<file path="src/rtl/add_pkg.sv">
// rtl/add_pkg.sv - shared encodings for the limb-serial add/subtract unit
package add_pkg;

  // Operation select as presented on op
  localparam logic [1:0] OP_ADD = 2'b00;
  localparam logic [1:0] OP_SUB = 2'b01;
  localparam logic [1:0] OP_ADC = 2'b10;
  localparam logic [1:0] OP_SBB = 2'b11;

  // Sequencer states
  localparam logic [1:0] ST_IDLE = 2'b00;
  localparam logic [1:0] ST_RUN  = 2'b01;
  localparam logic [1:0] ST_DONE = 2'b10;

  // Bit 0 of op marks the subtracting forms, which add the inverted B operand
  function automatic logic op_inverts_b(input logic [1:0] op_i);
    return op_i[0];
  endfunction

  // Initial carry: 0 for ADD, 1 for SUB, cin for ADC, ~cin for SBB
  function automatic logic op_carry_in(input logic [1:0] op_i, input logic cin_i);
    return op_i[1] ? (cin_i ^ op_i[0]) : op_i[0];
  endfunction

endpackage

</file>
<file path="src/rtl/add_limb.sv">
// rtl/add_limb.sv - combinational ripple adder for one limb
module add_limb #(
  parameter int W = 8
) (
  input  logic [W-1:0] x,
  input  logic [W-1:0] y,
  input  logic         ci,
  output logic [W-1:0] s,
  output logic         co,
  output logic         c_msb
);

  // Bitwise ripple; the carry entering the top bit is kept for overflow detection
  always_comb begin
    logic c;
    s     = '0;
    c_msb = 1'b0;
    c     = ci;
    for (int i = 0; i < W; i++) begin
      if (i == W - 1) begin
        c_msb = c;
      end
      s[i] = x[i] ^ y[i] ^ c;
      c    = (x[i] & y[i]) | (x[i] & c) | (y[i] & c);
    end
    co = c;
  end

endmodule

</file>
<file path="src/rtl/add_seq.sv">
// rtl/add_seq.sv - multi-cycle add/subtract unit, one limb per clock
module add_seq
  import add_pkg::*;
#(
  parameter int N    = 32,
  parameter int LIMB = 8
) (
  input  logic         clk,
  input  logic         rst_n,
  input  logic         in_valid,
  output logic         in_ready,
  input  logic [N-1:0] a,
  input  logic [N-1:0] b,
  input  logic [1:0]   op,
  input  logic         cin,
  output logic         out_valid,
  input  logic         out_ready,
  output logic [N-1:0] result,
  output logic         carry,
  output logic         overflow,
  output logic         zero,
  output logic         negative
);

  localparam int L  = N / LIMB;
  localparam int IW = (L > 1) ? $clog2(L) : 1;
  localparam logic [IW-1:0] LAST = IW'(L - 1);

  logic [1:0]    state_q, state_d;
  logic [N-1:0]  a_q, a_d;
  logic [N-1:0]  b_q, b_d;
  logic          c_q, c_d;
  logic [IW-1:0] idx_q, idx_d;
  logic [N-1:0]  result_q, result_d;
  logic          nz_q, nz_d;
  logic          carry_q, carry_d;
  logic          ovf_q, ovf_d;
  logic          zero_q, zero_d;
  logic          neg_q, neg_d;

  logic [LIMB-1:0] limb_s;
  logic            limb_co;
  logic            limb_c_msb;

  // Operand registers shift right each step, so the active limb is always the low slice
  add_limb #(.W(LIMB)) u_limb (
    .x     (a_q[LIMB-1:0]),
    .y     (b_q[LIMB-1:0]),
    .ci    (c_q),
    .s     (limb_s),
    .co    (limb_co),
    .c_msb (limb_c_msb)
  );

  // Next-state: accept in IDLE, one limb per cycle in RUN, hold in DONE until taken
  always_comb begin
    state_d  = state_q;
    a_d      = a_q;
    b_d      = b_q;
    c_d      = c_q;
    idx_d    = idx_q;
    result_d = result_q;
    nz_d     = nz_q;
    carry_d  = carry_q;
    ovf_d    = ovf_q;
    zero_d   = zero_q;
    neg_d    = neg_q;
    case (state_q)
      ST_IDLE: begin
        if (in_valid) begin
          a_d      = a;
          b_d      = op_inverts_b(op) ? ~b : b;
          c_d      = op_carry_in(op, cin);
          idx_d    = '0;
          result_d = '0;
          nz_d     = 1'b0;
          state_d  = ST_RUN;
        end
      end
      ST_RUN: begin
        a_d = a_q >> LIMB;
        b_d = b_q >> LIMB;
        c_d = limb_co;
        result_d[int'(idx_q) * LIMB +: LIMB] = limb_s;
        nz_d  = nz_q | (|limb_s);
        idx_d = idx_q + IW'(1);
        if (idx_q == LAST) begin
          // Signed overflow equals carry into the MSB differing from carry out of it
          carry_d = limb_co;
          ovf_d   = limb_c_msb ^ limb_co;
          zero_d  = ~(nz_q | (|limb_s));
          neg_d   = limb_s[LIMB-1];
          state_d = ST_DONE;
        end
      end
      ST_DONE: begin
        if (out_ready) begin
          state_d = ST_IDLE;
        end
      end
      default: state_d = ST_IDLE;
    endcase
  end

  // State and datapath registers; reset abandons any operation in flight
  always_ff @(posedge clk or negedge rst_n) begin
    if (!rst_n) begin
      state_q  <= ST_IDLE;
      a_q      <= '0;
      b_q      <= '0;
      c_q      <= 1'b0;
      idx_q    <= '0;
      result_q <= '0;
      nz_q     <= 1'b0;
      carry_q  <= 1'b0;
      ovf_q    <= 1'b0;
      zero_q   <= 1'b0;
      neg_q    <= 1'b0;
    end else begin
      state_q  <= state_d;
      a_q      <= a_d;
      b_q      <= b_d;
      c_q      <= c_d;
      idx_q    <= idx_d;
      result_q <= result_d;
      nz_q     <= nz_d;
      carry_q  <= carry_d;
      ovf_q    <= ovf_d;
      zero_q   <= zero_d;
      neg_q    <= neg_d;
    end
  end

  assign in_ready  = (state_q == ST_IDLE);
  assign out_valid = (state_q == ST_DONE);
  assign result    = result_q;
  assign carry     = carry_q;
  assign overflow  = ovf_q;
  assign zero      = zero_q;
  assign negative  = neg_q;

endmodule
</file>
<file path="config.mk">
export PLATFORM = asap7
export DESIGN_NAME = add_seq
export DESIGN_NICKNAME = d
export VERILOG_FILES = /design/src/rtl/add_pkg.sv /design/src/rtl/add_limb.sv /design/src/rtl/add_seq.sv
export SDC_FILE = /design/constraint.sdc
export NUM_CORES = 1
export LEC_CHECK = 0
export ABC_CLOCK_PERIOD_IN_PS = 950
export CORE_MARGIN = 3
export CORE_UTILIZATION = 32
export CORNER = WC
export CTS_CLUSTER_DIAMETER = 10
export DETAILED_ROUTE_END_ITERATION = 6
export DONT_BUFFER_PORTS = 1
export SLEW_MARGIN = 25
export SYNTH_ARGS = -nofsm -noshare
export SYNTH_HDL_FRONTEND = slang
export SYNTH_SLANG_ARGS = --single-unit
</file>
<file path="constraint.sdc">
# times in ps, capacitances in fF
create_clock -name clk -period 950 [get_ports clk]
set_input_delay 47.5 -clock clk [delete_from_list [all_inputs] [get_ports clk]]
set_output_delay 47.5 -clock clk [all_outputs]
set_load 0.5 [all_outputs]
</file>
======== Word-level counts from Yosys, hierarchy flattened ========
Cells that the tools add are included.
word-level totals
  flip-flop bits (word level) ............. 106
  bits of input ports ..................... 71
  output and inout bits ................... 38
  logic and storage cells ................. 107
cells by class
  add/subtract/negate cells ............... 2
  equal/unequal tests ..................... 6
  shifts and indexed selects .............. 2
  muxes and demuxes ....................... 19
  bitwise logic cells ..................... 61
  reductions and logical operators ........ 6
operators by type and width
  cell                                                   number
  one-hot mux 32 bit (2 select lines)                    3
  2-to-1 mux 32 bit                                      4
  negator 5 -> 33 bit                                    1
  variable shift 8 x 33 -> 32 bit, first input constant  1
  variable part select 8 x 33 -> 32 bit                  1
  bitwise mux 32 bit                                     1
  NOT 32 bit                                             1
  bitwise AND 1 bit                                      24
  bitwise XOR 1 bit                                      18
  OR 1 bit                                               17
  2-to-1 mux 2 bit                                       4
  OR reduction 8 bit                                     1
  one-hot mux 2 bit (3 select lines)                     1
  equality test 2 bit, second input constant             2
  inequality test 2 bit, second input constant           2
  one-hot mux 1 bit (2 select lines)                     2
  one-hot mux 2 bit (2 select lines)                     1
  AND reduction 2 bit                                    2
  2-to-1 mux 1 bit                                       3
  AND reduction 3 bit                                    1
  adder 2 x 1 -> 2 bit, second input constant            1
  equality test 2 x 1 -> 1 bit, second input constant    1
  logical NOT 2 bit                                      1
  inequality test 2 x 1 -> 1 bit, second input constant  1
  other kinds (2)                                        2

======== Logic depth before layout (Yosys ltp) ========
Gate-level depths: netlist of run 1.
  depth in word-level cells ............... 25
  mapped depth ............................ 17
  mapped depth without buffers ............ 17

======== Hierarchy ========
A second synthesis of run 1 with hierarchy kept.
second synthesis, totals
  cell total of the unflattened synthesis .. 549
  area, all modules ....................... 80.686 µm²
modules (own cells, without submodules)
  module    times used  cells each  area each (µm²)  sequential area each (µm²)
  add_seq   1           523         77.741           40.182
  add_limb  1           26          2.945            0.000

======== Worst setup path before layout of run 1 ========
Ideal clock, no wire load.
  path kind ............................... reg2reg
  start ................................... register b_q[0]
  end ..................................... register zero_q, in the netlist zero
  setup time .............................. 35.3 ps
  data arrival time ....................... 791.4 ps
  data required time ...................... 914.7 ps
  slack ................................... 123.3 ps
  cell stages (with the launch flop) ...... 17
  path buffers ............................ 0
  period minus slack after synthesis ...... 826.7 ps
  cell sequence ........................... DFFASRHQNx1 > FAx1 > FAx1 > INVx1 > FAx1 > INVx1 > FAx1 > INVx1 > FAx1 > INVx1 > FAx1 > INVx1 > FAx1 > AND4x1 > AND3x1 > AND3x1 > AO22x1
on the way
  cells in the longest elaborated chain, start to end .. 25
  elaborated cells on any way between the ends .. 40
  classes of those cells .................. 39 x bitwise; 1 x reduce/logical
ends and longest elaborated chain
  what                      line            text
  start: declaration        add_seq.sv:31   logic [N-1:0] b_q, b_d;
  start signal: assignment  add_seq.sv:110  b_q <= '0;
  start signal: assignment  add_seq.sv:122  b_q <= b_d;
  bitwise AND 1 bit         add_limb.sv:24  c = (x[i] & y[i]) | (x[i] & c) | (y[i] & c);
  OR 1 bit (2 in series)    add_limb.sv:24
  bitwise AND 1 bit         add_limb.sv:24
  OR 1 bit (2 in series)    add_limb.sv:24
  bitwise AND 1 bit         add_limb.sv:24
  OR 1 bit (2 in series)    add_limb.sv:24
  bitwise AND 1 bit         add_limb.sv:24
  OR 1 bit (2 in series)    add_limb.sv:24
  (+3 left out)             --
  bitwise AND 1 bit         add_limb.sv:24
  OR 1 bit (2 in series)    add_limb.sv:24
  bitwise AND 1 bit         add_limb.sv:24
  OR 1 bit (2 in series)    add_limb.sv:24
  bitwise XOR 1 bit         add_limb.sv:23  s[i] = x[i] ^ y[i] ^ c;
  OR reduction 8 bit (*)    add_seq.sv:91   zero_d = ~(nz_q | (|limb_s));
  OR 1 bit (*)              add_seq.sv:91
  NOT 1 bit (*)             add_seq.sv:91
  end signal: assignment    add_seq.sv:129  zero_q <= zero_d;
  end: declaration          add_seq.sv:38   logic zero_q, zero_d;
Mark *: on every way between the ends. The rest lies on a longest branch, timed or not.
A chain may end at the register's enable or synchronous reset.

======== Worst setup path in the final report of run 1 ========
  start ................................... register b_q[0]
  end ..................................... register nz_q
on the way
  cells in the longest elaborated chain, start to end .. 25
  elaborated cells on any way between the ends .. 40
  classes of those cells .................. 1 x mux; 38 x bitwise; 1 x reduce/logical
ends and longest elaborated chain
  what                                    line            text
  bitwise AND 1 bit                       add_limb.sv:24
  OR 1 bit (2 in series)                  add_limb.sv:24
  bitwise AND 1 bit                       add_limb.sv:24
  OR 1 bit (2 in series)                  add_limb.sv:24
  bitwise AND 1 bit                       add_limb.sv:24
  OR 1 bit (2 in series)                  add_limb.sv:24
  bitwise AND 1 bit                       add_limb.sv:24
  OR 1 bit (2 in series)                  add_limb.sv:24
  (+3 left out)                           --
  bitwise AND 1 bit                       add_limb.sv:24
  OR 1 bit (2 in series)                  add_limb.sv:24
  bitwise AND 1 bit                       add_limb.sv:24
  OR 1 bit (2 in series)                  add_limb.sv:24
  bitwise XOR 1 bit                       add_limb.sv:23
  OR reduction 8 bit (*)                  add_seq.sv:85   nz_d = nz_q | (|limb_s);
  OR 1 bit (*)                            add_seq.sv:85
  one-hot mux 1 bit (2 select lines) (*)  add_seq.sv:68   case (state_q)
  end signal: assignment                  add_seq.sv:126  nz_q <= nz_d;
  end: declaration                        add_seq.sv:35   logic nz_q, nz_d;
Marks and branches as above.

==> run_results.csv, run 1 <==
group,metric,value,unit
logic_synthesis,synth_seq_cells,106,
floorplanning,dieHeight,22.1,um
timing,setup_viol,0,
routing,ant_nets,0,
cts,clk_latency,102,ps
timing,finalClockSkew,10.2,ps
routing,route.vias.total,5941,
logic_synthesis,yosysSeqAreaShare,48.7,%
timing,fmax,1.27,GHz
power_and_ir_drop,finalPower,0.000569,W
layout,antenna_cells,0,
power_and_ir_drop,power_frac_clock,10.3,%
power_and_ir_drop,peakVddDrop,0.00209,V
timing,worstMarginPinSlew,229,ps
floorplanning,fp-row-count,58,
global_route,grt_pass1_wl,3120,um
timing,period_share,83.0,%
critical_path,path_max_fanout,6,
critical_path,cp.arrival,854,ps
routing,via_per_inst,6.72,
power_and_ir_drop,combPwrFrac,55.6,%
routing,dr_wl_m4,289,um
logic_synthesis,syn_area_per_cell,0.158,um^2
job,max_cap_viol_count,0,
cts,cts_root_buf,"BUFx4",
min_path,hold_path.class,"input pin to flop",
critical_path,crit_type,"flop to flop",
cts,cts_tree,"done",
power_and_ir_drop,intPower,0.000319,W
timing,finalHoldViolCount,0,
layout,area_growth,23.4,%
cts,clkTransAtPathRegs,53,ps
cts,cts_buffers,9,
timing,rsz0062_at_grt,"no",
layout,nNetsFinal,842,
layout,layout-drive-gt1-share,36.5,%
global_route,grt_max_degree,88,
critical_path,critPathRequiredTime,1016,ps
global_route,grt_pass1_vias,5512,
routing,drtIter0Drc,149,
power_and_ir_drop,seqPwrFrac,34.1,%
power_and_ir_drop,switchingPower,0.000250,W
layout,final_common_cell,"BUFx2",
cts,htree_levels,3,
logic_synthesis,syn-cell-area,82.6,um^2
timing,fin_tns_setup,0,ps
cts,clock_sinks,106,
status,run_status,"finished, final reports clean",
routing,drc,0,
placement,port_buffers,0,
floorplanning,io_pins,109,
global_route,grt.overflow.total,0,
routing,wirelength,2100,um
layout,fillers,1180,
logic_synthesis,synthCells,523,
placement,place_congestion,0.524,
cts,ctsLongestPathBuffers,2,
logic_synthesis,ys.flop_type,"DFFASRHQNx1",
logic_synthesis,async_reset_ff_share,100,%
floorplanning,die_w,22.1,um
timing,fin_crit,789,ps
power_and_ir_drop,swShare,43.8,%
logic_synthesis,synth_cell_types,32,
layout,multi_input_area,33.7,um^2
global_route,grtUsageTotal,5.03,%
logic_synthesis,yosys_warnings,1,
routing,wl_m2,753,um
floorplanning,design.die.area,487,um^2
timing,drv_slew,0,
power_and_ir_drop,p_leak,878,nW
layout,regArea,40.2,um^2
routing,wl_per_cell,2.38,um
critical_path,start_kind,"flop",
power_and_ir_drop,power_density,5590,mW/mm^2
placement,post-dp-hpwl,1480,um
timing,slew_headroom,28.6,%
routing,wl_m3,951,um
routing,drtPass1Iterations,4,
critical_path,cp-end-kind,"flop",
floorplanning,start_util,32.9,%
floorplanning,core_area,251,um^2
layout,layout_common_cells,"BUFx2, DFFASRHQNx1, TIEHIx1, INVx1, OAI22x1",
registers in the layout, summed over array words and instances (netlist names):
register  cells
result       32
negative      1
nz_q          1
state_q       2
zero          1
overflow      1
a_q          32
idx_q         2
carry         1
b_q          32
c_q           1
metrics by stage:
stage | setup WS [ps] | util, % | hold slack, ps | instances | cell area, um^2
finish | 161 | 40.6 | 7.84 | 884 | 102
global route | 106 | 40.6 | 4.32 | 884 | 102
CTS | 156 | 39.9 | -7.26 | 870 | 100
detailed placement | 164 | 34.7 | 24.1 | 708 | 87.2
global placement | 177 | 34.6 | 24.1 | 706 | 87.0
floorplan | 123 | - | 19.3 | 628 | 87.2
power by group through the flow:
stage          logic (W)  clock network, W  registers, W
4_1_cts         0.000308         0.0000594      0.000196
5_1_grt         0.000334         0.0000622      0.000197
3_5_place_dp    0.000288                 0      0.000199
3_3_place_gp    0.000284                 0      0.000197
2_1_floorplan   0.000266                 0      0.000190
6_report        0.000317         0.0000586      0.000194
what timing repair did:
action / 4_1_cts / 5_1_grt
endpoints found under the hold margin: 173 / 8
hold buffers: 146 / 8
setup buffers: 0 / 0
final timing paths:
check                           startpoint         end  slack (ps)  cells past startpoint
worst max-delay path                b_q[0]        nz_q         161                     17
min in group asynchronous            rst_n  result[29]          10                      3
worst min-delay path                 op[0]     b_q[23]           8                      4
max in group asynchronous            rst_n  result[14]         806                      4
worst min register to register     b_q[20]     b_q[20]          81                      1
worst max register to register      b_q[0]        nz_q         161                     17
per-layer routing:
metal  global-route usage (%)  vias to the layer above
M3                       9.40                      370
M1                          -                     2118
M7                          0                        -
M6                          0                        0
M5                       1.82                        2
M2                       10.5                     3383
M4                       3.02                       68
critical path: stages, from the launching register on:
cell and delay [ps]:
DFFASRHQNx1 115, FAx1 49, FAx1 40, INVx1 28
FAx1 34, INVx1 26, FAx1 34, INVx1 27
FAx1 34, INVx1 27, FAx1 33, INVx1 28
FAx1 46, INVx1 32, FAx1 88, BUFx2 52
AND3x1 36, OAI22x1 22
layout make-up:
type / instances / share of cell area, %
Clock buffer: 9 / 0.901
Clock inverter: 7 / 1.40
Inverter: 96 / 4.16
Multi-Input combinational cell: 271 / 33.1
Sequential cell: 106 / 39.4
Tap cell: 116 / 3.32
Tie cell: 106 / 4.55
Timing Repair Buffer: 173 / 13.1
synthesized netlist by cell type (8+ instances only):
library cell | n | area share, %
OA211x2 | 24 | 3.4
OA22x2 | 17 | 3.0
FAx1 | 8 | 2.0
OAI22x1 | 46 | 8.1
DFFASRHQNx1 | 106 | 49
AOI21x1 | 24 | 3.4
BUFx2 | 33 | 2.9
INVx1 | 95 | 5.0
OR3x1 | 43 | 4.6
AO22x1 | 9 | 1.4
XNOR2x2 | 33 | 6.4
AO32x1 | 9 | 1.3
OAI21x1 | 19 | 2.7
cells by family after synthesis:
| group | share of synthesized area [%] |
|---|---|
| flops | 48.7 |
| buf+inv | 10.5 |
| other cells | 0.0530 |
| compound gates | 24.6 |
| xor+xnor | 6.60 |
| fa+ha+maj | 1.98 |
| simple gates | 7.66 |
(Power assumes the default switching activity.)
==> inputs of run 2 (changes only) <==
--- a/config.mk
+++ b/config.mk
@@ -5,7 +5,7 @@
 export SDC_FILE = /design/constraint.sdc
 export NUM_CORES = 1
 export LEC_CHECK = 0
-export ABC_CLOCK_PERIOD_IN_PS = 950
+export ABC_CLOCK_PERIOD_IN_PS = 830
 export CORE_MARGIN = 3
 export CORE_UTILIZATION = 32
 export CORNER = WC
==> constraint.sdc (replaced) <==
# times in ps, capacitances in fF
create_clock -name clk -period 830 [get_ports clk]
set_input_delay 41.5 -clock clk [delete_from_list [all_inputs] [get_ports clk]]
set_output_delay 41.5 -clock clk [all_outputs]
set_load 0.5 [all_outputs]
==> run 2 against run 1 <==
Via count grew 0.45%. Hold slack improved by 0.98 ps. First-iteration DRC count fell by 7.4%. Global-route usage up 0.17 points. Utilization up 0.39 points. Cell area rose by 0.97%. Critical path depth unchanged. Setup slack worse by 110 ps. Wire length is 1.7% higher. Die area unchanged. Largest cell class unchanged.
==> run_results.csv, run 2 (synthesized netlist as in run 1, its figures left out) <==
group,metric,value,unit
power_and_ir_drop,swShare,43.3,%
job,max_cap_viol_count,0,
placement,postPlaceCellArea,87.6,um^2
critical_path,start_kind,"flop",
power_and_ir_drop,combPwrFrac,56.7,%
routing,route.vias.total,5968,
routing,ant_nets,0,
timing,fin_crit,777,ps
routing,wl_per_cell,2.36,um
cts,cts_buffers,9,
cts,htree_levels,3,
timing,fmax,1.29,GHz
timing,setup_viol,0,
timing,worstMarginPinSlew,217,ps
power_and_ir_drop,switchingPower,0.000288,W
placement,port_buffers,0,
layout,final_common_cell,"BUFx2",
power_and_ir_drop,power_frac_clock,10.1,%
routing,drtPass1Iterations,4,
critical_path,crit_type,"flop to flop",
global_route,grt_max_degree,67,
global_route,grt_pass1_wl,3190,um
power_and_ir_drop,finalPower,0.000667,W
global_route,use_m3,9.85,%
power_and_ir_drop,power_density,6480,mW/mm^2
timing,finalHoldViolCount,0,
layout,design_area,103,um^2
timing,slew_headroom,32.2,%
cts,cts_root_buf,"BUFx4",
cts,clk_latency,101,ps
power_and_ir_drop,intPower,0.000377,W
layout,layout-drive-gt1-share,38.0,%
global_route,grt_pass1_vias,5476,
global_route,m2_usage,11.2,%
layout,area_growth,24.6,%
floorplanning,design.die.area,487,um^2
cts,cts_tree,"done",
status,run_status,"finished, final reports clean",
cts,ctsLongestPathBuffers,2,
timing,period_share,93.7,%
cts,clkTransAtPathRegs,50,ps
power_and_ir_drop,seqPwrFrac,33.1,%
critical_path,cp-end-kind,"flop",
placement,post-dp-hpwl,1500,um
global_route,top_usage_layer,"M2",
routing,wirelength,2140,um
timing,rsz0062_at_grt,"no",
floorplanning,core_area,251,um^2
layout,nNetsFinal,861,
global_route,gr-usage-m4,2.54,%
critical_path,path_max_fanout,3,
layout,layout_common_cells,"BUFx2, DFFASRHQNx1, TIEHIx1, INVx1, OAI22x1",
floorplanning,fp-row-count,58,
routing,drtIter0Drc,138,
cts,clock_sinks,106,
min_path,hold_path.class,"input pin to flop",
routing,via_per_inst,6.61,
placement,place_congestion,0.524,
global_route,grt.overflow.total,0,
floorplanning,die_w,22.1,um
floorplanning,io_pins,109,
timing,drv_slew,0,
floorplanning,dieHeight,22.1,um
floorplanning,start_util,32.9,%
power_and_ir_drop,peakVddDrop,0.00262,V
critical_path,cp.arrival,844,ps
critical_path,critPathRequiredTime,896,ps
global_route,grtUsageTotal,5.20,%
timing,finalClockSkew,8.92,ps
power_and_ir_drop,p_leak,901,nW
layout,antenna_cells,0,
routing,drc,0,
run 2: per-layer routing:
layer	wire length (um)	part of all wire, %
M7	0	0
M6	0	0
M5	104	4.9
M4	266	12
M3	998	47
M2	764	36
run 2: cell type report:
class	count	area (um^2)
Clock buffer	10	1.12
Inverter	96	4.24
Clock inverter	6	0.700
Tap cell	116	3.38
Sequential cell	106	40.2
Fill cell	1194	148
Tie cell	106	4.64
Timing Repair Buffer	192	14.9
Multi-Input combinational cell	271	33.7
run 2: repair_timing:
| action | 4_1_cts | 5_1_grt |
|---|---|---|
| setup endpoints to repair | 0 | 3 |
| setup buffers | 0 | 2 |
| hold buffers | 147 | 18 |
| hold endpoints to repair | 174 | 18 |
run 2: power by group through the flow:
stage | clock network [W] | logic [W] | registers (W)
after floorplan | 0 | 0.000304 | 0.000218
after global placement | 0 | 0.000330 | 0.000225
after detailed placement | 0 | 0.000338 | 0.000227
after CTS | 0.0000690 | 0.000362 | 0.000223
after global routing | 0.0000720 | 0.000400 | 0.000225
final | 0.0000676 | 0.000378 | 0.000221
run 2: critical path: stages (launching register included):
cell and delay, ps:
DFFASRHQNx1 109, FAx1 48, FAx1 41, INVx1 28, FAx1 34, INVx1 27
FAx1 33, INVx1 27, FAx1 33, INVx1 27, FAx1 33, INVx1 26
FAx1 41, INVx1 31, FAx1 98, BUFx2 51, BUFx2 36, OAI22x1 19
run 2: worst paths after layout:
kind,start,endpoint,slack (ps),cells after the start
min in group asynchronous,rst_n,b_q[5],17,4
worst max-delay path,b_q[0],result[15],53,17
worst min-delay path,op[0],b_q[14],9,4
worst min register to register,b_q[20],b_q[20],81,1
max in group asynchronous,rst_n,idx_q[1],695,5
worst max register to register,b_q[0],result[15],53,17
run 2: through the flow:
| stage | TNS [ps] | util (%) | setup slack [ps] | instances | hold slack, ps |
|---|---|---|---|---|---|
| after CTS | 0 | 40.0 | 14.5 | 877 | -21.4 |
| after global placement | -92.5 | 34.8 | -47.7 | 710 | 18.0 |
| after floorplan | 0 | - | 3.28 | 628 | 13.3 |
| after global routing | 0 | 41.0 | 7.34 | 903 | 2.51 |
| after detailed placement | 0 | 34.9 | 23.7 | 714 | 18.3 |
| final | 0 | 41.0 | 52.5 | 903 | 8.83 |
==> inputs of run 3 (changes only) <==
--- a/config.mk
+++ b/config.mk
@@ -5,6 +5,7 @@
 export SDC_FILE = /design/constraint.sdc
 export NUM_CORES = 1
 export LEC_CHECK = 0
+export ABC_AREA = 1
 export ABC_CLOCK_PERIOD_IN_PS = 830
 export CORE_MARGIN = 3
 export CORE_UTILIZATION = 32
@@ -12,7 +13,6 @@
 export CTS_CLUSTER_DIAMETER = 10
 export DETAILED_ROUTE_END_ITERATION = 6
 export DONT_BUFFER_PORTS = 1
-export SLEW_MARGIN = 25
 export SYNTH_ARGS = -nofsm -noshare
 export SYNTH_HDL_FRONTEND = slang
 export SYNTH_SLANG_ARGS = --single-unit
==> run 3 against run 2 <==
Cell count is 11% higher. Maximum frequency is 1.8% lower. Sequential power about the same. Area after synthesis up 7.3%. Register-to-register slack got worse by 14 ps. Cell area increased by 6.3%. Clock power decreased by 1%. Die area up 5.3%.
==> run_results.csv, run 3 <==
group,metric,value,unit
layout,layout-drive-gt1-share,31.1,%
timing,period_share,95.4,%
logic_synthesis,yosys_warnings,1,
global_route,grtUsageTotal,4.79,%
logic_synthesis,async_reset_ff_share,100,%
floorplanning,io_pins,109,
placement,port_buffers,0,
job,max_cap_viol_count,0,
power_and_ir_drop,finalPower,0.000769,W
placement,place_congestion,0.505,
critical_path,cp-end-kind,"flop",
routing,dr_wl_m4,273,um
routing,drtPass1Iterations,4,
global_route,grt_max_degree,83,
timing,setup_viol,0,
placement,post-dp-hpwl,1440,um
routing,drtIter0Drc,84,
routing,wl_m2,727,um
cts,clk_latency,102,ps
power_and_ir_drop,peakVddDrop,0.00307,V
global_route,grt_pass1_wl,3100,um
logic_synthesis,ys.flop_type,"DFFASRHQNx1",
routing,via_per_inst,5.86,
power_and_ir_drop,power_density,7030,mW/mm^2
floorplanning,die_w,22.6,um
critical_path,cp.arrival,864,ps
cts,ctsLongestPathBuffers,2,
layout,antenna_cells,0,
power_and_ir_drop,p_leak,960,nW
min_path,holdPathStages,4,
layout,final_common_cell,"BUFx2",
logic_synthesis,synth_cell_types,28,
critical_path,path_max_fanout,2,
floorplanning,core_area,269,um^2
routing,ant_nets,0,
logic_synthesis,syn_area_per_cell,0.146,um^2
routing,wirelength,2010,um
status,run_status,"finished, final reports clean",
critical_path,start_kind,"flop",
placement,dp.cells,808,
critical_path,r2r_slack,38,ps
timing,fmax,1.26,GHz
critical_path,crit_type,"flop to flop",
cts,clkTransAtPathRegs,50,ps
floorplanning,start_util,33.0,%
floorplanning,design.die.area,513,um^2
global_route,grt_pass1_vias,5552,
global_route,grt.overflow.total,0,
logic_synthesis,synthTopCellsByArea,"DFFASRHQNx1, OAI21x1, NAND2x1, XOR2x2, INVx1",
timing,fin_crit,792,ps
routing,route.vias.total,5855,
critical_path,r2r-start,"a_q[0]",
logic_synthesis,synth.most_common_cell,"OAI21x1",
min_path,hold_path.class,"input pin to flop",
floorplanning,dieHeight,22.6,um
critical_path,critPathRequiredTime,902,ps
critical_path,r2r-end,"nz_q",
layout,area_growth,23.4,%
logic_synthesis,syn-cell-area,88.6,um^2
cts,cts_buffers,9,
routing,drc,0,
logic_synthesis,yosysTopAreaCell,"DFFASRHQNx1",
layout,nNetsFinal,954,
critical_path,worstRegToRegCells,20,
timing,finalHoldViolCount,0,
timing,slew_headroom,10.2,%
routing,wl_per_cell,2.01,um
cts,clock_sinks,106,
logic_synthesis,netlist.area_leader.share,45.3,%
cts,cts_tree,"done",
layout,layout_common_cells,"BUFx2, OAI21x1, DFFASRHQNx1, TIEHIx1, INVx1",
logic_synthesis,synth_seq_cells,106,
logic_synthesis,ys_top_cells_by_count,"OAI21x1, DFFASRHQNx1, INVx1",
cts,htree_levels,3,
logic_synthesis,synthCells,607,
min_path,hold-path-endpoint,"b_q[31]",
timing,drv_slew,0,
layout,fillers,1351,
routing,wl_m3,925,um
timing,worstMarginPinSlew,287,ps
layout,layoutNonFillerInstCount,1000,
cts,cts_root_buf,"BUFx4",
floorplanning,fp-row-count,60,
timing,finalClockSkew,8.27,ps
logic_synthesis,yosysSeqAreaShare,45.3,%
min_path,min-delay-start,"op[0]",
timing,rsz0062_at_grt,"yes",
run 3: changes by cell type in the layout (fill, tap and decap cells not counted), moves of 23 or more:
| cell | previous run | this run |
|---|---|---|
| XOR2x2 | 1 | 31 |
| OAI21x1 | 19 | 111 |
| OR3x1 | 43 | 16 |
| XNOR2x2 | 33 | 3 |
| AND2x2 | 4 | 27 |
| NOR2x1 | 2 | 34 |
| OAI22x1 | 46 | 1 |
| NAND2x1 | 7 | 67 |
| OA211x2 | 24 | 0 |
run 3: timing repair:
action,in CTS,in global routing
setup endpoints to repair,5,6
cloned,0,0
hold buffers,166,6
pin swaps,1,6
setup buffers,2,2
hold endpoints to repair,172,11
run 3: kinds of logic (layout without fill, tap and decap cells):
| family | Yosys count | count (layout) | share of synthesized area [%] |
|---|---|---|---|
| buf+inv | 138 | 306 | 8.69 |
| simple gates | 162 | 162 | 17.1 |
| xor+xnor | 34 | 34 | 6.15 |
| fa+ha+maj | 8 | 8 | 1.84 |
| other cells | 1 | 106 | 0.0494 |
| flops | 106 | 106 | 45.3 |
| compound gates | 158 | 158 | 20.9 |
run 3: how the worst max path moves through the flow:
stage	depth (start not counted)	end	slack, ps	startpoint
finish	20	nz_q	38	a_q[0]
global route	20	nz_q	-13	a_q[0]
CTS	20	nz_q	17	b_q[0]
detailed placement	19	nz_q	-47	b_q[0]
global placement	19	nz_q	-34	b_q[0]
floorplan	19	nz_q	44	b_q[0]
run 3: layer usage:
| layer | vias to the layer above | GRT usage [%] | part of all wire, % |
|---|---|---|---|
| M4 | 53 | 2.98 | 14 |
| M2 | 3225 | 10.1 | 36 |
| M1 | 2298 | - | - |
| M3 | 279 | 9.08 | 46 |
| M7 | - | 0 | 0 |
| M6 | 0 | 0 | 0 |
| M5 | 0 | 1.39 | 4.0 |
run 3: layout make-up:
class	instances	area, um^2	area share, %
multi-input cells	362	40.7	37.2
flip-flops and latches	106	40.2	36.7
repair buffers	184	13.6	12.5
inverters	106	4.78	4.37
tie cells	106	4.64	4.24
well taps	120	3.50	3.20
clock buffers	11	1.20	1.09
clock inverters	5	0.773	0.706
run 3: where the power goes:
group,switching [W],leakage (nW),total [W],internal [W]
clock network,0.0000428,29.8,0.0000668,0.0000240
registers,0.0000295,241,0.000218,0.000189
logic,0.000285,689,0.000484,0.000198
run 3: worst max-delay path, cell delays in order, from the launching register on:
cell and delay (ps):
DFFASRHQNx1 107, FAx1 48, FAx1 41, INVx1 27
FAx1 33, INVx1 27, FAx1 33, INVx1 27
FAx1 35, INVx1 27, FAx1 33, INVx1 29
FAx1 43, INVx1 30, FAx1 75, BUFx3 37
NAND2x1 17, NOR2x1 26, NAND2x1 24, OAI21x1 19
NAND2x1 24
run 3: stage by stage:
step | setup slack [ps] | TNS (ps) | hold WS [ps] | utilization (%) | instance area, um^2
after floorplan | 44.2 | 0 | 13.3 | - | 93.2
after global placement | -34.1 | -34.1 | 20.9 | 35.2 | 94.5
after detailed placement | -47.4 | -69.8 | 20.3 | 35.2 | 94.5
after CTS | 17.3 | 0 | -16.1 | 40.5 | 109
after global routing | -13.5 | -18.7 | -0.772 | 40.7 | 109
final | 38.1 | 0 | 3.15 | 40.7 | 109
